The PDK used here is ASAP7 with modified .lib files: the timing, capacitance and power values were changed, while the .lef, .gds and wire RC files are unchanged. All results below are for the modified .lib, and differ from what the original PDK gives.

File: src/rtl/key_enc8_3_if.sv
// Key-encoder signal bundle: active-low key lines and enable in, encoded
// winner, change strobe and group select out.
interface key_enc8_3_if;
    logic       en;
    logic [7:0] key_n;
    logic [2:0] code;
    logic       valid;
    logic       gs_n;

    modport master (output en, output key_n, input code, input valid, input gs_n);
    modport slave  (input en, input key_n, output code, output valid, output gs_n);
endinterface

File: src/rtl/key_enc8_3.sv
// Debounced 8-to-3 priority encoder for active-low keys: two-flop sync,
// whole-vector debounce, and a press/release FSM with registered outputs.
module key_enc8_3 #(
    parameter int unsigned DEB_CYCLES = 1_000_000
) (
    input  logic         clk,
    input  logic         rst_n,
    key_enc8_3_if.slave  bus
);
    localparam int unsigned     CNT_W   = $clog2(DEB_CYCLES);
    localparam logic [CNT_W-1:0] CNT_MAX = CNT_W'(DEB_CYCLES - 1);

    typedef enum logic [0:0] {IDLE, PRESSED} state_t;

    logic [7:0]       sync1_q, sync1_d;
    logic [7:0]       sync2_q, sync2_d;
    logic [7:0]       cand_q, cand_d;
    logic [7:0]       stable_q, stable_d;
    logic [CNT_W-1:0] cnt_q, cnt_d;
    state_t           state_q, state_d;
    logic [2:0]       code_q, code_d;
    logic             valid_q, valid_d;
    logic             gs_n_q, gs_n_d;

    logic [2:0]       win;
    logic             any;

    // Synchronizer and debounce: any change of the synchronized vector restarts
    // the window; the counter saturates so a held vector keeps reloading stable.
    always_comb begin
        // NOTE: every always_comb output gets a default first so no latch is inferred.
        sync1_d  = bus.key_n;
        sync2_d  = sync1_q;
        cand_d   = cand_q;
        stable_d = stable_q;
        cnt_d    = cnt_q;
        if (sync2_q != cand_q) begin
            cand_d = sync2_q;
            cnt_d  = '0;
        end else if (cnt_q == CNT_MAX) begin
            stable_d = cand_q;
        end else begin
            cnt_d = cnt_q + CNT_W'(1);
        end
        if (!bus.en) begin
            sync1_d  = 8'hFF;
            sync2_d  = 8'hFF;
            cand_d   = 8'hFF;
            stable_d = 8'hFF;
            cnt_d    = '0;
        end
    end

    // Ascending scan so the highest low bit is the last to write win.
    always_comb begin
        win = 3'd0;
        for (int i = 0; i < 8; i++) begin
            if (!stable_q[i]) win = 3'(i);
        end
        any = (stable_q != 8'hFF);
    end

    always_comb begin
        state_d = state_q;
        code_d  = code_q;
        valid_d = 1'b0;
        gs_n_d  = gs_n_q;
        case (state_q)
            IDLE: begin
                gs_n_d = 1'b1;
                if (any) begin
                    code_d  = win;
                    valid_d = 1'b1;
                    gs_n_d  = 1'b0;
                    state_d = PRESSED;
                end
            end
            PRESSED: begin
                gs_n_d = 1'b0;
                if (!any) begin
                    gs_n_d  = 1'b1;
                    state_d = IDLE;
                end else if (win != code_q) begin
                    code_d  = win;
                    valid_d = 1'b1;
                end
            end
            default: state_d = IDLE;
        endcase
        // Disabling drops back to idle but keeps the last reported code.
        if (!bus.en) begin
            state_d = IDLE;
            valid_d = 1'b0;
            gs_n_d  = 1'b1;
        end
    end

    // NOTE: sequential state uses non-blocking assignments so all flops update together.
    always_ff @(posedge clk or negedge rst_n) begin
        if (!rst_n) begin
            sync1_q  <= 8'hFF;
            sync2_q  <= 8'hFF;
            cand_q   <= 8'hFF;
            stable_q <= 8'hFF;
            cnt_q    <= '0;
            state_q  <= IDLE;
            code_q   <= 3'd0;
            valid_q  <= 1'b0;
            gs_n_q   <= 1'b1;
        end else begin
            sync1_q  <= sync1_d;
            sync2_q  <= sync2_d;
            cand_q   <= cand_d;
            stable_q <= stable_d;
            cnt_q    <= cnt_d;
            state_q  <= state_d;
            code_q   <= code_d;
            valid_q  <= valid_d;
            gs_n_q   <= gs_n_d;
        end
    end

    assign bus.code  = code_q;
    assign bus.valid = valid_q;
    assign bus.gs_n  = gs_n_q;

endmodule

File: src/flat_wrapper.sv
// flat-port wrapper written by rule: the top's interface ports become plain ports
module key_enc8_3_flat 
#(
    parameter int unsigned DEB_CYCLES = 1_000_000
)
  (clk, rst_n, bus_en, bus_key_n, bus_code, bus_valid, bus_gs_n);
  key_enc8_3_if bus_i ();
  input  logic clk;
  input  logic rst_n;
  input wire logic [$bits(bus_i.en)-1:0] bus_en;
  input wire logic [$bits(bus_i.key_n)-1:0] bus_key_n;
  output wire logic [$bits(bus_i.code)-1:0] bus_code;
  output wire logic [$bits(bus_i.valid)-1:0] bus_valid;
  output wire logic [$bits(bus_i.gs_n)-1:0] bus_gs_n;
  assign bus_i.en = bus_en;
  assign bus_i.key_n = bus_key_n;
  assign bus_code = bus_i.code;
  assign bus_valid = bus_i.valid;
  assign bus_gs_n = bus_i.gs_n;
  key_enc8_3 #(.DEB_CYCLES(DEB_CYCLES)) u_core (.clk(clk), .rst_n(rst_n), .bus(bus_i));
endmodule
File: config.mk
export PLATFORM = asap7
export DESIGN_NAME = key_enc8_3_flat
export DESIGN_NICKNAME = d
export VERILOG_FILES = /design/src/rtl/key_enc8_3_if.sv /design/src/rtl/key_enc8_3.sv /design/src/flat_wrapper.sv
export SDC_FILE = /design/constraint.sdc
export NUM_CORES = 1
export LEC_CHECK = 0
export BC_NLDM_LIB_FILES = /design/modified/asap7sc7p5t_AO_RVT_FF_nldm_211120.lib /design/modified/asap7sc7p5t_INVBUF_RVT_FF_nldm_220122.lib /design/modified/asap7sc7p5t_OA_RVT_FF_nldm_211120.lib /design/modified/asap7sc7p5t_SIMPLE_RVT_FF_nldm_211120.lib /design/modified/asap7sc7p5t_SEQ_RVT_FF_nldm_220123.lib
export BUFFER_PORTS_ARGS = -buffer_cell BUFx4_ASAP7_75t_R
export CORE_UTILIZATION = 60
export CORNER = BC
export CTS_CLUSTER_SIZE = 24
export DETAILED_ROUTE_END_ITERATION = 7
export PLACE_DENSITY = 0.85
export SLEW_MARGIN = 10
export SYNTH_ARGS = -nofsm -noshare
export SYNTH_HDL_FRONTEND = slang
export SYNTH_SLANG_ARGS = --single-unit
File: constraint.sdc
# times in ps, capacitances in fF
create_clock -name clk -period 450 [get_ports clk]
set_input_delay 45 -clock clk [delete_from_list [all_inputs] [get_ports clk]]
set_output_delay 45 -clock clk [all_outputs]
set_load 10 [all_outputs]
File: asap7_excerpts/config.mk
# Some lines of asap7/config.mk
# The design's config.mk overrides what is set with ?=.
export DONT_USE_CELLS          = *x1p*_ASAP7* *xp*_ASAP7*
export DONT_USE_CELLS          += SDF* ICG*
export PLACE_DENSITY ?= 0.60
export MIN_ROUTING_LAYER       ?= M2
export MIN_CLK_ROUTING_LAYER   ?= M4
export MAX_ROUTING_LAYER       ?= M7
File: asap7_excerpts/tech.lef
# Some lines of asap7/lef/asap7_tech_1x_201209.lef
LAYER M2
  TYPE ROUTING ;
  DIRECTION HORIZONTAL ;
  WIDTH 0.018 ;
  PITCH 0.045 0.036 ;
END M2
LAYER M3
  TYPE ROUTING ;
  DIRECTION VERTICAL ;
  PITCH 0.036 ;
  WIDTH 0.018 ;
END M3
LAYER M4
  TYPE ROUTING ;
  DIRECTION HORIZONTAL ;
  PITCH 0.048 ;
  WIDTH 0.024 ;
END M4
LAYER M5
  TYPE ROUTING ;
  DIRECTION VERTICAL ;
  PITCH 0.048 ;
  WIDTH 0.024 ;
END M5
LAYER M6
  TYPE ROUTING ;
  DIRECTION HORIZONTAL ;
  PITCH 0.064 ;
  WIDTH 0.032 ;
END M6
LAYER M7
  TYPE ROUTING ;
  DIRECTION VERTICAL ;
  PITCH 0.064 ;
  WIDTH 0.032 ;
  TYPE ROUTING ;
  DIRECTION VERTICAL ;
END M7
# Some lines of asap7/lef/asap7sc7p5t_28_R_1x_220121a.lef
SITE asap7sc7p5t
  CLASS CORE ;
  SIZE 0.054 BY 0.270 ;
END asap7sc7p5t
File: asap7_excerpts/setRC.tcl
# Some lines of asap7/setRC.tcl
# Resistance in kohm and capacitance in fF, per um of wire. Final timing uses extracted values instead.
set_layer_rc -layer M2 -resistance 4.62311E-02 -capacitance 1.84542E-01
set_layer_rc -layer M3 -resistance 3.63251E-02 -capacitance 1.53955E-01
set_layer_rc -layer M4 -resistance 2.03083E-02 -capacitance 1.89434E-01
set_layer_rc -layer M5 -resistance 1.93005E-02 -capacitance 1.71593E-01
set_layer_rc -layer M6 -resistance 1.18619E-02 -capacitance 1.76146E-01
set_layer_rc -layer M7 -resistance 1.25311E-02 -capacitance 1.47030E-01
set_wire_rc -signal -resistance 3.23151E-02 -capacitance 1.73323E-01
set_wire_rc -clock -resistance 5.13971E-02 -capacitance 1.44549E-01
File: asap7_excerpts/modified/cells.lib
/* Modified .lib (not the original ASAP7 values) */
/* Excerpt of the modified library that the flow read. Cells: for some kinds of gate, the type with
   the most total area after synthesis of run 1. It also covers part of the worst setup path after
   synthesis of run 1. Delay tables are given for some arcs of that path, cut to the rows and
   columns near its slews and loads. Further tables are examples, with their first few index points
   only. All files have the units and conditions of the first. Everything else is left out. */
/* /design/modified/asap7sc7p5t_AO_RVT_FF_nldm_211120.lib (modified) */
library (asap7sc7p5t_AO_RVT_FF_nldm_211120) {
  delay_model : table_lookup;
  capacitive_load_unit (1,ff);
  leakage_power_unit : "1pW";
  time_unit : "1ps";
  voltage_unit : "1V";
  nom_voltage : 0.77;
  lu_table_template (delay_template_7x7_x1) {
    variable_1 : input_net_transition;
    variable_2 : total_output_net_capacitance;
  }
  cell (AOI22x1_ASAP7_75t_R) {
    area : 0.1458;
    leakage_power () {
      value : 144.79;
    }
    pin (Y) {
      direction : output;
      function : "(!A1 * !B1) + (!A1 * !B2) + (!A2 * !B1) + (!A2 * !B2)";
      timing () {
        related_pin : "A1";
        timing_sense : negative_unate;
        timing_type : combinational;
        cell_rise (delay_template_7x7_x1) {
          index_1 ("5, 10, 20");
          index_2 ("0.72, 1.44");
          values ( \
            "9.38301, 11.3752", \
            "10.9886, 12.9711", \
            "13.9021, 16.2143" \
          );
        }
      }
    }
    pin (A1) {
      direction : input;
      capacitance : 1.29482;
      rise_capacitance : 1.29482;
      fall_capacitance : 1.27647;
    }
    pin (A2) {
      direction : input;
      capacitance : 1.44176;
      rise_capacitance : 1.44176;
      fall_capacitance : 1.44129;
    }
    pin (B1) {
      direction : input;
      capacitance : 1.19145;
      rise_capacitance : 1.19066;
      fall_capacitance : 1.19145;
    }
    pin (B2) {
      direction : input;
      capacitance : 1.34844;
      rise_capacitance : 1.33267;
      fall_capacitance : 1.34844;
    }
  }
}
/* /design/modified/asap7sc7p5t_INVBUF_RVT_FF_nldm_220122.lib (modified) */
library (asap7sc7p5t_INVBUF_RVT_FF_nldm_211120) {
  lu_table_template (delay_template_7x7_x1) {
    variable_1 : input_net_transition;
    variable_2 : total_output_net_capacitance;
  }
  cell (BUFx2_ASAP7_75t_R) {
    area : 0.0729;
    leakage_power () {
      value : 95.6765;
    }
    pin (Y) {
      direction : output;
      function : "A";
    }
    pin (A) {
      direction : input;
      capacitance : 0.646287;
      rise_capacitance : 0.646287;
      fall_capacitance : 0.645911;
    }
  }
  cell (BUFx3_ASAP7_75t_R) {
    area : 0.08748;
    pin (Y) {
      direction : output;
      function : "A";
      timing () {
        related_pin : "A";
        timing_sense : positive_unate;
        timing_type : combinational;
        cell_fall (delay_template_7x7_x1) {
          index_1 ("10, 20, 40");
          index_2 ("2.88, 5.76, 11.52");
          values ( \
            "22.0231, 25.8979, 32.7613", \
            "26.4283, 30.3103, 37.192", \
            "33.1667, 37.2209, 44.2381" \
          );
        }
      }
    }
    pin (A) {
      direction : input;
      capacitance : 0.776735;
      rise_capacitance : 0.77657;
      fall_capacitance : 0.776735;
    }
  }
  cell (INVx1_ASAP7_75t_R) {
    area : 0.04374;
    leakage_power () {
      value : 22.8313;
    }
    pin (Y) {
      direction : output;
      function : "!A";
      timing () {
        related_pin : "A";
        timing_sense : negative_unate;
        timing_type : combinational;
        cell_rise (delay_template_7x7_x1) {
          index_1 ("5, 10");
          index_2 ("0.72, 1.44");
          values ( \
            "7.87653, 10.8715", \
            "10.118, 13.4218" \
          );
        }
      }
    }
    pin (A) {
      direction : input;
      capacitance : 0.786273;
      rise_capacitance : 0.78623;
      fall_capacitance : 0.786273;
    }
  }
}
/* /design/modified/asap7sc7p5t_OA_RVT_FF_nldm_211120.lib (modified) */
library (asap7sc7p5t_OA_RVT_FF_nldm_211120) {
  lu_table_template (delay_template_7x7_x1) {
    variable_1 : input_net_transition;
    variable_2 : total_output_net_capacitance;
  }
  cell (OAI21x1_ASAP7_75t_R) {
    area : 0.11664;
    leakage_power () {
      value : 116.3;
    }
    pin (Y) {
      direction : output;
      function : "(!A1 * !A2) + (!B)";
      timing () {
        related_pin : "A1";
        timing_sense : negative_unate;
        timing_type : combinational;
        cell_rise (delay_template_7x7_x1) {
          index_1 ("5, 10");
          index_2 ("0.72, 1.44");
          values ( \
            "7.6241, 9.54004", \
            "9.12952, 11.0154" \
          );
        }
      }
    }
    pin (A1) {
      direction : input;
      capacitance : 1.42509;
      rise_capacitance : 1.42509;
      fall_capacitance : 1.40866;
    }
    pin (A2) {
      direction : input;
      capacitance : 1.24076;
      rise_capacitance : 1.23925;
      fall_capacitance : 1.24076;
    }
    pin (B) {
      direction : input;
      capacitance : 1.58572;
      rise_capacitance : 1.58501;
      fall_capacitance : 1.58572;
    }
  }
}
/* /design/modified/asap7sc7p5t_SIMPLE_RVT_FF_nldm_211120.lib (modified) */
library (asap7sc7p5t_SIMPLE_RVT_FF_nldm_250407) {
  lu_table_template (delay_template_7x7) {
    variable_1 : input_net_transition;
    variable_2 : total_output_net_capacitance;
  }
  power_lut_template (power_template_7x7) {
    variable_1 : input_transition_time;
    variable_2 : total_output_net_capacitance;
  }
  cell (AND2x4_ASAP7_75t_R) {
    area : 0.1458;
    pin (Y) {
      direction : output;
      function : "(A * B)";
      timing () {
        related_pin : "B";
        timing_sense : positive_unate;
        timing_type : combinational;
        cell_rise (delay_template_7x7) {
          index_1 ("5, 10, 20");
          index_2 ("2.88, 5.76, 11.52");
          values ( \
            "22.3382, 26.3069, 33.1688", \
            "24.655, 28.6175, 35.4793", \
            "28.7544, 32.7402, 39.5997" \
          );
        }
      }
    }
    pin (A) {
      direction : input;
      capacitance : 1.15086;
      rise_capacitance : 1.15086;
      fall_capacitance : 1.12779;
    }
    pin (B) {
      direction : input;
      capacitance : 1.10905;
      rise_capacitance : 1.10708;
      fall_capacitance : 1.10905;
    }
  }
  cell (AND3x1_ASAP7_75t_R) {
    area : 0.08748;
    cell_leakage_power : 73.5098;
    leakage_power () {
      value : 73.5098;
    }
    pin (Y) {
      direction : output;
      function : "(A * B * C)";
    }
    pin (A) {
      direction : input;
      capacitance : 0.666388;
      rise_capacitance : 0.66547;
      fall_capacitance : 0.666388;
    }
    pin (B) {
      direction : input;
      capacitance : 0.624696;
      rise_capacitance : 0.624696;
      fall_capacitance : 0.613302;
    }
    pin (C) {
      direction : input;
      capacitance : 0.658325;
      rise_capacitance : 0.658325;
      fall_capacitance : 0.646148;
    }
  }
  cell (NAND2x1_ASAP7_75t_R) {
    area : 0.08748;
    cell_leakage_power : 97.1203;
    leakage_power () {
      value : 97.1203;
    }
    pin (Y) {
      direction : output;
      function : "(!A) + (!B)";
      timing () {
        related_pin : "A";
        timing_sense : negative_unate;
        timing_type : combinational;
        cell_rise (delay_template_7x7) {
          index_1 ("5, 10");
          index_2 ("0.72, 1.44");
          values ( \
            "11.71, 14.7334", \
            "14.1849, 17.2264" \
          );
        }
      }
      internal_power () {
        related_pin : "B";
        rise_power (power_template_7x7) {
          index_1 ("5, 10");
          index_2 ("0.72, 1.44, 2.88");
          values ( \
            "0.194244, 0.212372, 0.228958", \
            "0.177162, 0.19289, 0.211183" \
          );
        }
      }
    }
    pin (A) {
      direction : input;
      capacitance : 1.04661;
      rise_capacitance : 1.04661;
      fall_capacitance : 1.01395;
    }
    pin (B) {
      direction : input;
      capacitance : 1.04813;
      rise_capacitance : 1.04657;
      fall_capacitance : 1.04813;
    }
  }
  cell (NOR2x1_ASAP7_75t_R) {
    area : 0.08748;
    cell_leakage_power : 36.6983;
    leakage_power () {
      value : 36.6983;
    }
    pin (Y) {
      direction : output;
      function : "(!A * !B)";
      timing () {
        related_pin : "A";
        timing_sense : negative_unate;
        timing_type : combinational;
        cell_rise (delay_template_7x7) {
          index_1 ("5, 10, 20");
          index_2 ("0.72, 1.44, 2.88");
          values ( \
            "8.71783, 11.145, 15.8923", \
            "10.2837, 12.7884, 17.5594", \
            "12.3011, 15.2874, 20.5887" \
          );
        }
      }
    }
    pin (A) {
      direction : input;
      capacitance : 1.37269;
      rise_capacitance : 1.32647;
      fall_capacitance : 1.37269;
    }
    pin (B) {
      direction : input;
      capacitance : 1.39128;
      rise_capacitance : 1.39128;
      fall_capacitance : 1.38881;
    }
  }
  cell (OR2x2_ASAP7_75t_R) {
    area : 0.08748;
    cell_leakage_power : 140.975;
    leakage_power () {
      value : 140.975;
    }
    pin (Y) {
      direction : output;
      function : "(A) + (B)";
    }
    pin (A) {
      direction : input;
      capacitance : 0.545413;
      rise_capacitance : 0.533435;
      fall_capacitance : 0.545413;
    }
    pin (B) {
      direction : input;
      capacitance : 0.54344;
      rise_capacitance : 0.54344;
      fall_capacitance : 0.542897;
    }
  }
  cell (OR4x1_ASAP7_75t_R) {
    area : 0.10206;
    pin (Y) {
      direction : output;
      function : "(A) + (B) + (C) + (D)";
      timing () {
        related_pin : "C";
        timing_sense : positive_unate;
        timing_type : combinational;
        cell_fall (delay_template_7x7) {
          index_1 ("20, 40");
          index_2 ("0.72, 1.44");
          values ( \
            "47.8715, 52.8288", \
            "53.0186, 58.1633" \
          );
        }
      }
    }
    pin (A) {
      direction : input;
      capacitance : 0.624084;
      rise_capacitance : 0.624084;
      fall_capacitance : 0.622611;
    }
    pin (B) {
      direction : input;
      capacitance : 0.582963;
      rise_capacitance : 0.572037;
      fall_capacitance : 0.582963;
    }
    pin (C) {
      direction : input;
      capacitance : 0.581717;
      rise_capacitance : 0.569683;
      fall_capacitance : 0.581717;
    }
    pin (D) {
      direction : input;
      capacitance : 0.598921;
      rise_capacitance : 0.585836;
      fall_capacitance : 0.598921;
    }
  }
  cell (OR5x2_ASAP7_75t_R) {
    area : 0.13122;
    pin (Y) {
      direction : output;
      function : "(A) + (B) + (C) + (D) + (E)";
      timing () {
        related_pin : "C";
        timing_sense : positive_unate;
        timing_type : combinational;
        cell_fall (delay_template_7x7) {
          index_1 ("20, 40");
          index_2 ("2.88, 5.76");
          values ( \
            "74.9225, 84.8267", \
            "80.9835, 90.883" \
          );
        }
      }
    }
    pin (A) {
      direction : input;
      capacitance : 0.5389;
      rise_capacitance : 0.5389;
      fall_capacitance : 0.537474;
    }
    pin (B) {
      direction : input;
      capacitance : 0.496416;
      rise_capacitance : 0.485617;
      fall_capacitance : 0.496416;
    }
    pin (C) {
      direction : input;
      capacitance : 0.494526;
      rise_capacitance : 0.483071;
      fall_capacitance : 0.494526;
    }
    pin (D) {
      direction : input;
      capacitance : 0.494408;
      rise_capacitance : 0.482242;
      fall_capacitance : 0.494408;
    }
    pin (E) {
      direction : input;
      capacitance : 0.534283;
      rise_capacitance : 0.521417;
      fall_capacitance : 0.534283;
    }
  }
  cell (TIEHIx1_ASAP7_75t_R) {
    area : 0.04374;
    cell_leakage_power : 1.09835;
    leakage_power () {
      value : 1.09835;
    }
    pin (H) {
      direction : output;
      function : "1";
    }
  }
  cell (XNOR2x2_ASAP7_75t_R) {
    area : 0.16038;
    cell_leakage_power : 145.103;
    leakage_power () {
      value : 145.103;
    }
    pin (Y) {
      direction : output;
      function : "(A * B) + (!A * !B)";
      internal_power () {
        related_pin : "B";
        rise_power (power_template_7x7) {
          index_1 ("5, 10");
          index_2 ("1.44, 2.88, 5.76");
          values ( \
            "1.17876, 1.19736, 1.21315", \
            "1.1675, 1.18499, 1.20174" \
          );
        }
      }
    }
    pin (A) {
      direction : input;
      capacitance : 1.28787;
      rise_capacitance : 1.28024;
      fall_capacitance : 1.28787;
    }
    pin (B) {
      direction : input;
      capacitance : 1.20706;
      rise_capacitance : 1.20706;
      fall_capacitance : 1.09268;
    }
  }
  cell (XOR2x2_ASAP7_75t_R) {
    area : 0.16038;
    pin (Y) {
      direction : output;
      function : "(A * !B) + (!A * B)";
      timing () {
        related_pin : "B";
        timing_sense : non_unate;
        timing_type : combinational;
        cell_rise (delay_template_7x7) {
          index_1 ("20, 40, 80");
          index_2 ("1.44, 2.88");
          values ( \
            "33.1722, 36.2416", \
            "38.3539, 41.4096", \
            "45.9074, 48.9672" \
          );
        }
      }
    }
    pin (A) {
      direction : input;
      capacitance : 1.18503;
      rise_capacitance : 1.09328;
      fall_capacitance : 1.18503;
    }
    pin (B) {
      direction : input;
      capacitance : 1.28727;
      rise_capacitance : 1.28727;
      fall_capacitance : 1.27949;
    }
  }
}
/* /design/modified/asap7sc7p5t_SEQ_RVT_FF_nldm_220123.lib (modified) */
library (asap7sc7p5t_SEQ_RVT_FF_nldm_220123) {
  lu_table_template (delay_template_7x7) {
    variable_1 : input_net_transition;
    variable_2 : total_output_net_capacitance;
  }
  power_lut_template (passive_power_template_7x1) {
    variable_1 : input_transition_time;
  }
  cell (DFFASRHQNx1_ASAP7_75t_R) {
    area : 0.37908;
    leakage_power () {
      value : 154.444;
    }
    pin (QN) {
      direction : output;
      function : "IQN";
      timing () {
        related_pin : "CLK";
        timing_sense : non_unate;
        timing_type : rising_edge;
        cell_fall (delay_template_7x7) {
          index_1 ("5, 10, 20");
          index_2 ("2.88, 5.76");
          values ( \
            "46.289, 55.826", \
            "47.8116, 57.3457", \
            "50.5881, 60.1227" \
          );
        }
      }
    }
    pin (CLK) {
      direction : input;
      capacitance : 0.483026;
      rise_capacitance : 0.483026;
      fall_capacitance : 0.48284;
      internal_power () {
        when : "(!D * !RESETN * !SETN * !QN)";
        rise_power (passive_power_template_7x1) {
          index_1 ("5, 10");
          values ( \
            "0.250875, 0.247245" \
          );
        }
      }
    }
    pin (D) {
      direction : input;
      capacitance : 0.598492;
      rise_capacitance : 0.598492;
      fall_capacitance : 0.595691;
    }
    pin (RESETN) {
      direction : input;
      capacitance : 0.770793;
      rise_capacitance : 0.770793;
      fall_capacitance : 0.768291;
    }
    pin (SETN) {
      direction : input;
      capacitance : 1.11788;
      rise_capacitance : 1.11563;
      fall_capacitance : 1.11788;
    }
    ff (IQN,IQNN) {
      clear : "!SETN";
      clocked_on : "CLK";
      next_state : "!D";
      preset : "!RESETN";
    }
  }
}
Results with the modified .lib:
# The excerpt's cells in the synthesized netlist of run 1
# cell_type count area_um2
set synth_cell_usage {}
lappend synth_cell_usage {DFFASRHQNx1 58 21.987}
lappend synth_cell_usage {NAND2x1 30 2.624}
lappend synth_cell_usage {XNOR2x2 11 1.764}
lappend synth_cell_usage {AND3x1 15 1.312}
lappend synth_cell_usage {AOI22x1 8 1.166}
lappend synth_cell_usage {OR2x2 13 1.137}
lappend synth_cell_usage {OR4x1 6 0.612}
lappend synth_cell_usage {OAI21x1 5 0.583}
lappend synth_cell_usage {INVx1 12 0.525}
lappend synth_cell_usage {XOR2x2 3 0.481}
lappend synth_cell_usage {BUFx2 5 0.364}
lappend synth_cell_usage {NOR2x1 4 0.350}
lappend synth_cell_usage {AND2x4 1 0.146}
lappend synth_cell_usage {OR5x2 1 0.131}
lappend synth_cell_usage {BUFx3 1 0.087}
lappend synth_cell_usage {TIEHIx1 1 0.044}
lappend synth_cell_usage {{types not in the excerpt (12)} 37 3.791}
lappend synth_cell_usage {{all cells} 211 37.106}

# Cell delays on the worst setup path before layout of run 1
# Ideal clock, no wire load.
dict set report synth_path_start {
  path_kind {reg2reg}
  launch_clk_at_ps 0.0
}
# cell_type pins edges in_slew_ps load_fF arc_delay_ps out_arrival_ps
set synth_arcs {}
lappend synth_arcs {DFFASRHQNx1 {CLK to QN} {rise to fall} 0.0 4.16 49.0 49.0}
lappend synth_arcs {OR5x2 {C to Y} {fall to fall} 32.6 4.23 83.4 132.4}
lappend synth_arcs {OR4x1 {C to Y} {fall to fall} 37.4 0.78 52.8 185.1}
lappend synth_arcs {BUFx3 {A to Y} {fall to fall} 18.5 6.64 30.7 215.8}
lappend synth_arcs {OR4x2 {C to Y} {fall to fall} 20.5 3.13 65.0 280.9}
lappend synth_arcs {XOR2x2 {B to Y} {fall to rise} 29.0 1.11 34.8 315.6}
lappend synth_arcs {AND2x4 {B to Y} {rise to rise} 9.6 0.60 21.4 337.0}
dict set report synth_capture {
  arrival_ps 337.0
  required_ps 435.3
  slack_ps 98.3
}

Results with the modified .lib:
==> implementation parameters, run 1 <==
Parameter                              Value

Clock network
  Clock latency on the worst-skew pair    67 ps
  Post-CTS Setup Bufs    0
  Gates resized, CTS repair    0
  Buffer type at the clock tree root    BUFx2
  CTS max path bufs    2
  Clock transition at the register clock pins on the worst setup and hold paths after CTS    32 ps
  Number of buffers created by CTS    9
  Total number of clock tree sinks    58
  TritonCTS clock tree    done
  Post-cts hold buffer count    0
  H-tree depth reported by CTS    3

STA
  Unrepaired setup endpoints after global routing    false
  Worst clock skew on the final layout    5.76 ps
  Min Clock Period, post-route    389 ps
  Final Slew Violations    0
  Achievable Freq    2.57 GHz
  Slew at the pin closest to its max-slew limit    181 ps
  Final period util    0.864
  Final setup viols    0
  Tightest slew margin relative to the limit    0.435
  TNS Setup    0 ps
  Final hold viol count    0
  Final worst-path setup slack    61.3 ps

Drt
  Count of routing violations after the opening detailed-route iteration    45
  Post-DR wirelength/cell    1.40 um
  Number of search-and-repair iterations in the first detailed-routing pass    2
  Routed via count divided by cell count    5.99
  Antenna viol nets, final    0
  Total wire length after detailed routing    489 um
  Routed via count    2091
  Number of remaining DRC errors    0

Synth
  Post-synth top area cell    DFFASRHQNx1
  Cell types occupying the most area after synthesis    DFFASRHQNx1 (59%), NAND2x1 (7.1%), XNOR2x2 (4.8%)
  Distinct cells, synth    28
  Flip-flop and latch count after synthesis    58
  Share of the yosys chip area belonging to registers    0.593
  Synth Warn #    1
  Most numerous cell in the Yosys netlist    DFFASRHQNx1
  Mean cell area of the mapped netlist    0.176 um2
  Synthesized instance count    211
  Fraction of registers with async set/reset    1.00
  Share of the synthesized area in the top cell type    0.593
  Most common library cells after synthesis    DFFASRHQNx1 (58), NAND2x1 (30), AND3x1 (15)
  Post-Syn Area    37.1 um2
  Top FF cell, synth    DFFASRHQNx1

Placement
  Placement Setup Slack    70.4 ps
  Number of buffer cells added on primary ports    15
  Detailed placer's ending HPWL    344 um
  Total cell area at the placement stage    42.3 um2
  Global placement routability congestion    0.550

Die
  Die area    97.3 um2
  Die span in y    9.86 um
  IO Pins    16
  Horiz. Die Dim    9.86 um
  Initial standard-cell utilization of the core    0.627
  Placeable Area    59.2 um2
  Number of placement rows    28

Status
  Run status    complete, no violations

Critical path
  Cell with the largest stage delay on the worst path    OR4x1
  Timing startpoint of the critical path    u_core.cnt_q[3]
  Startpoint of the lowest-slack register-to-register path    u_core.cnt_q[3]
  Delay of the slowest cell on the worst path    89 ps
  Top fanout value on the critical path    9
  Endpoint of the worst-slack reg-to-reg timing path    u_core.cnt_q[17]
  Critical path class    reg -> reg
  Endpoint of the worst setup timing path    u_core.cnt_q[17]
  Cell depth of the worst flop-to-flop path    5
  Required time reported for the critical path endpoint    502 ps
  Worst reg-to-reg setup slack    61 ps
  Largest delay share family, worst path    simple AND/OR/NAND/NOR gates
  Number of logic stages on the critical path including buffering    5
  Data arrival time at the worst-slack endpoint    441 ps
  Startpoint Class    register
  Capturing element type of the critical path    register
  Crit path buf inv count    0
  Cells along the critical path    OR5x2 > OR4x1 > OR4x2 > XOR2x2 > AND2x4

Layout
  Register cell area after layout    22.0 um2
  Area delta synth->final    17.9%
  Fraction of final layout cells with drive strength greater than 1    0.276
  Area of combinational cells with multiple inputs    14.1 um2
  Post-route design area    43.8 um2
  Antenna fix cells    0
  Fillers    301
  Post-layout net count    299

Worst hold path
  Depth of the worst hold-timing path    2
  Path category of the worst min-delay check    in -> reg

Global routing
  Via count of the first global-routing pass    1979
  All-Layer GR Usage    0.0683
  Total congestion overflow    0
  Largest net degree at the start of global routing    59
  Global-route wire length before repair    851 um

Power and ir drop
  Static leakage power    23.2 nW
  Ratio of total power to cell area    5400 nW/um2
  Largest vdd supply drop    1.61 mV

Run
  # Max-Cap Violations    0
-- power by group --
group          total, mW  switching, mW  internal, mW
registers          0.110        0.00281         0.108
logic             0.0209         0.0150       0.00587
clock network      0.105         0.0705        0.0343
-- layout by cell type (no fill, tap or decap) --
master,Yosys,final
DFFASRHQNx1,58,58
TIEHIx1,1,58
NAND2x1,30,30
AND3x1,15,15
BUFx4,0,15
OR2x2,13,13
INVx1,12,12
XNOR2x2,11,11
BUFx2,5,10
AOI22x1,8,8
OR3x1,7,7
OR4x1,6,6
AND2x2,5,5
OA21x2,5,5
OAI21x1,5,5
NOR2x1,4,4
AND4x1,4,4
OR4x2,4,4
AO21x1,3,3
XOR2x2,3,3
INVx3,0,3
OA211x2,2,2
AND3x2,2,2
OR3x4,2,2
BUFx8,0,2
OR5x2,1,1
AND2x4,1,1
OR2x4,1,1
NOR3x1,1,1
AOI21x1,1,1
BUFx6f,0,1
-- metrics by stage --
stage | util | std cells | power, mW | hold slack [ps]
after CTS | 0.739 | 349 | 0.238 | 10.4
after floorplan | - | 268 | 0.128 | 19.5
final | 0.739 | 349 | 0.236 | 11.5
after global routing | 0.739 | 349 | 0.246 | 6.63
after global placement | 0.715 | 333 | 0.134 | 34.7
after detailed placement | 0.715 | 333 | 0.135 | 35.1
-- sequential cells by signal, summed over array words and instances (netlist names) --
signal / flops
u_core.cnt_q: 20
u_core.cand_q: 8
u_core.bus.gs_n: 1
u_core.stable_q: 8
u_core.sync2_q: 8
u_core.bus.valid: 1
u_core.state_q: 1
u_core.bus.code: 3
u_core.sync1_q: 8
-- cell families (layout without fill, tap and decap cells) --
family | after synthesis | count (layout) | synth area share
and+or+nand+nor | 96 | 96 | 0.242
DFF | 58 | 58 | 0.593
AOI/OAI and AO/OA | 24 | 24 | 0.0774
buffers and inverters | 18 | 43 | 0.0263
xor gates and xnor gates | 14 | 14 | 0.0605
other | 1 | 58 | 0.00118
-- area by class of cell --
type,count,share of cell area
Inverter,12,0.0120
Tap cell,56,0.0373
Clock inverter,3,0.00500
Timing Repair Buffer,15,0.0350
Sequential cell,58,0.502
Tie cell,58,0.0580
Multi-Input combinational cell,134,0.322
Clock buffer,13,0.0280
-- how the worst min path moves through the flow --
| stage | startpoint | end | slack, ps |
|---|---|---|---|
| floorplan | rst_n | u_core.bus.gs_n | 19 |
| global placement | u_core.sync1_q[0] | u_core.sync2_q[0] | 35 |
| detailed placement | u_core.sync1_q[1] | u_core.sync2_q[1] | 35 |
| CTS | bus_key_n[0] | u_core.sync1_q[0] | 10 |
| global route | bus_key_n[0] | u_core.sync1_q[0] | 7 |
| finish | bus_key_n[0] | u_core.sync1_q[0] | 12 |
-- layer usage --
metal,wire length (um),GRT usage,vias to the layer above,share of wire
M7,0,0,-,0
M6,0,0,0,0
M5,11,0.0245,0,0.022
M4,47,0.0294,12,0.096
M3,259,0.139,105,0.53
M2,171,0.143,1169,0.35
M1,-,-,805,-
Note: power is estimated with default switching activity, not from simulation.
==> run 2: changes to the inputs <==
- ABC_AREA: not set -> 1
- CORE_UTILIZATION: 60 -> 61
- clock period: 450 -> 420 ps (I/O delays scaled with it)
Results with the modified .lib:
==> implementation parameters, run 2 <==
Parameter                              Value

Critical path
  Timing startpoint of the critical path    u_core.cnt_q[1]
  Delay of the slowest cell on the worst path    63 ps (-25 ps)
  Worst reg-to-reg setup slack    132 ps (+71 ps)
  Data arrival time at the worst-slack endpoint    340 ps (-101 ps)
  Critical path class    reg -> reg
  Startpoint Class    register
  Cell with the largest stage delay on the worst path    AND3x1
  Most prevalent standard cell on the critical path    NOR2x2
  Endpoint of the worst-slack reg-to-reg timing path    u_core.cnt_q[15]
  Startpoint of the lowest-slack register-to-register path    u_core.cnt_q[1]
  Capturing element type of the critical path    register
  Cell depth of the worst flop-to-flop path    6 (+1)
  Cells along the critical path    NOR2x2 > NAND2x2 > NOR2x2 > AND3x1 > INVx3 > AND3x4
  Required time reported for the critical path endpoint    472 ps (-30 ps)
  Top fanout value on the critical path    8 (-1)

Synth
  Fraction of registers with async set/reset    1.00 (unchanged)
  Mean cell area of the mapped netlist    0.162 um2 (-8.1%)
  Distinct cells, synth    31 (+11%)
  Top FF cell, synth    DFFASRHQNx1
  Share of the synthesized area in the top cell type    0.496 (-0.0962)
  Post-Syn Area    44.3 um2 (+19%)
  Cell types occupying the most area after synthesis    DFFASRHQNx1 (50%), NAND2x1 (7.3%), NOR2x1 (4.7%)
  Flip-flop and latch count after synthesis    58 (unchanged)
  Most numerous cell in the Yosys netlist    DFFASRHQNx1
  Synth Warn #    1 (unchanged)
  Post-synth top area cell    DFFASRHQNx1
  Synthesized instance count    274 (+30%)
  Share of the yosys chip area belonging to registers    0.496 (-0.0962)
  Most common library cells after synthesis    DFFASRHQNx1 (58), NAND2x1 (37), INVx1 (24), NOR2x1 (24)

Clock network
  Number of buffers created by CTS    9 (unchanged)
  Post-CTS Setup Bufs    0 (unchanged)
  Clock latency on the worst-skew pair    68 ps (about the same)
  Clock transition at the register clock pins on the worst setup and hold paths after CTS    34 ps (+2 ps)
  H-tree depth reported by CTS    3 (unchanged)
  Total number of clock tree sinks    58 (unchanged)
  Post-cts hold buffer count    0 (unchanged)
  TritonCTS clock tree    done
  CTS max path bufs    2 (unchanged)
  Gates resized, CTS repair    0 (unchanged)
  Buffer type at the clock tree root    BUFx2

Global routing
  Total congestion overflow    0 (unchanged)
  All-Layer GR Usage    0.0691 (+0.000778)
  Global-route wire length before repair    991 um (+16%)
  Largest net degree at the start of global routing    59 (unchanged)
  Via count of the first global-routing pass    2381 (+20%)

Die
  Initial standard-cell utilization of the core    0.624 (-0.00264)
  IO Pins    16 (unchanged)
  Horiz. Die Dim    10.5 um (+6.7%)
  Die span in y    10.5 um (+6.7%)
  Number of placement rows    31 (+11%)
  Placeable Area    71.0 um2 (+20%)
  Die area    111 um2 (+14%)

Drt
  Routed via count    2467 (+18%)
  Total wire length after detailed routing    557 um (+14%)
  Routed via count divided by cell count    5.90 (-1.5%)
  Antenna viol nets, final    0 (unchanged)
  Number of search-and-repair iterations in the first detailed-routing pass    2 (unchanged)
  Count of routing violations after the opening detailed-route iteration    47 (+4.4%)
  Post-DR wirelength/cell    1.33 um (-4.9%)
  Number of remaining DRC errors    0 (unchanged)

Status
  Run status    complete, no violations

STA
  Final Slew Violations    0 (unchanged)
  Achievable Freq    3.47 GHz (+35%)
  Min Clock Period, post-route    288 ps (-101 ps)
  Unrepaired setup endpoints after global routing    false
  Slew at the pin closest to its max-slew limit    182 ps (+1.47 ps)
  Tightest slew margin relative to the limit    0.431 (-0.00458)
  Final setup viols    0 (unchanged)
  Worst clock skew on the final layout    6.42 ps (+0.654 ps)
  Final hold viol count    0 (unchanged)
  TNS Setup    0 ps (unchanged)
  Final period util    0.685 (-0.178)

Layout
  Final core utilization    0.721 (-0.0186)
  Highest-count cells in the layout ignoring fill and taps    DFFASRHQNx1 (58), TIEHIx1 (58), NAND2x1 (37)
  Area delta synth->final    15.4%
  Post-route design area    51.1 um2 (+17%)
  Register containing the most flip-flops in the final layout    u_core.cnt_q
  Largest register FFs    20 (unchanged)
  Antenna fix cells    0 (unchanged)
  Fraction of final layout cells with drive strength greater than 1    0.281 (+0.00445)
  Final Instance Count excl. Fillers    418 (+20%)
  Post-layout net count    363 (+21%)

Placement
  Total cell area at the placement stage    49.5 um2 (+17%)
  Detailed placer's ending HPWL    432 um (+25%)
  Post-Place Cells    403 (+21%)
  Global placement routability congestion    0.544 (-1.1%)
  Number of buffer cells added on primary ports    15 (unchanged)

Run
  # Max-Cap Violations    0 (unchanged)

Power and ir drop
  Largest vdd supply drop    1.67 mV (+3.4%)
  Static leakage power    26.4 nW (+14%)
  Ratio of total power to cell area    5600 nW/um2 (+3.8%)

Worst hold path
  Path category of the worst min-delay check    in -> async
==> run 2: where the power goes <==
group,switching (mW),internal (mW),leakage [nW]
combinational,0.0256,0.0131,19.5
sequential,0.00633,0.117,5.46
clock,0.0765,0.0473,1.40
total,0.108,0.178,26.4
==> run 2: how the worst max path moves through the flow <==
stage / to / slack [ps] / depth (start not counted)
2_1_floorplan: u_core.cnt_q[15] / 172 / 7
3_3_place_gp: u_core.cnt_q[15] / 146 / 6
3_5_place_dp: u_core.cnt_q[15] / 140 / 6
4_1_cts: u_core.cnt_q[15] / 134 / 6
5_1_grt: u_core.cnt_q[15] / 124 / 6
6_report: u_core.cnt_q[15] / 132 / 6
==> run 2: per-stage QoR <==
stage / hold slack, ps / worst slack (ps) / total power [mW]
after global routing: 3.77 / 124 / 0.296
after global placement: 34.8 / 146 / 0.165
after detailed placement: 35.1 / 140 / 0.166
after CTS: 7.58 / 134 / 0.287
after floorplan: 16.5 / 172 / 0.158
final: 6.39 / 132 / 0.286
==> run 2: worst max-delay path: cells and delay by family, from the launching register on <==
| kind | cells | cell delay (ps) |
|---|---|---|
| simple gates | 5 | 191 |
| buf+inv | 1 | 24 |
| flops | 1 | 56 |
==> run 2: cell families after synthesis <==
| logic type | after synthesis | share of synthesized area |
|---|---|---|
| other | 1 | 0.000987 |
| buffers and inverters | 40 | 0.0543 |
| AND/OR/NAND/NOR | 104 | 0.242 |
| AO/OA/AOI/OAI | 54 | 0.145 |
| flip-flops | 58 | 0.496 |
| XOR/XNOR | 17 | 0.0616 |
==> run 2: cell type report <==
type                    instances  area, um2
tie cells                      58       2.54
multi-input cells             175       19.9
well taps                      62       1.81
repair buffers                 16       1.62
clock buffers                  14       1.56
flip-flops and latches         58       22.0
clock inverters                 1     0.0729
fillers                       361       19.8
inverters                      34       1.69
==> run 2: metal layers <==
layer	vias to the layer above	wire, um	GRT usage
M4	17	43	0.0290
M7	-	0	0
M5	0	10	0.0180
M3	99	288	0.141
M6	0	0	0
M2	1387	214	0.151
M1	964	-	-
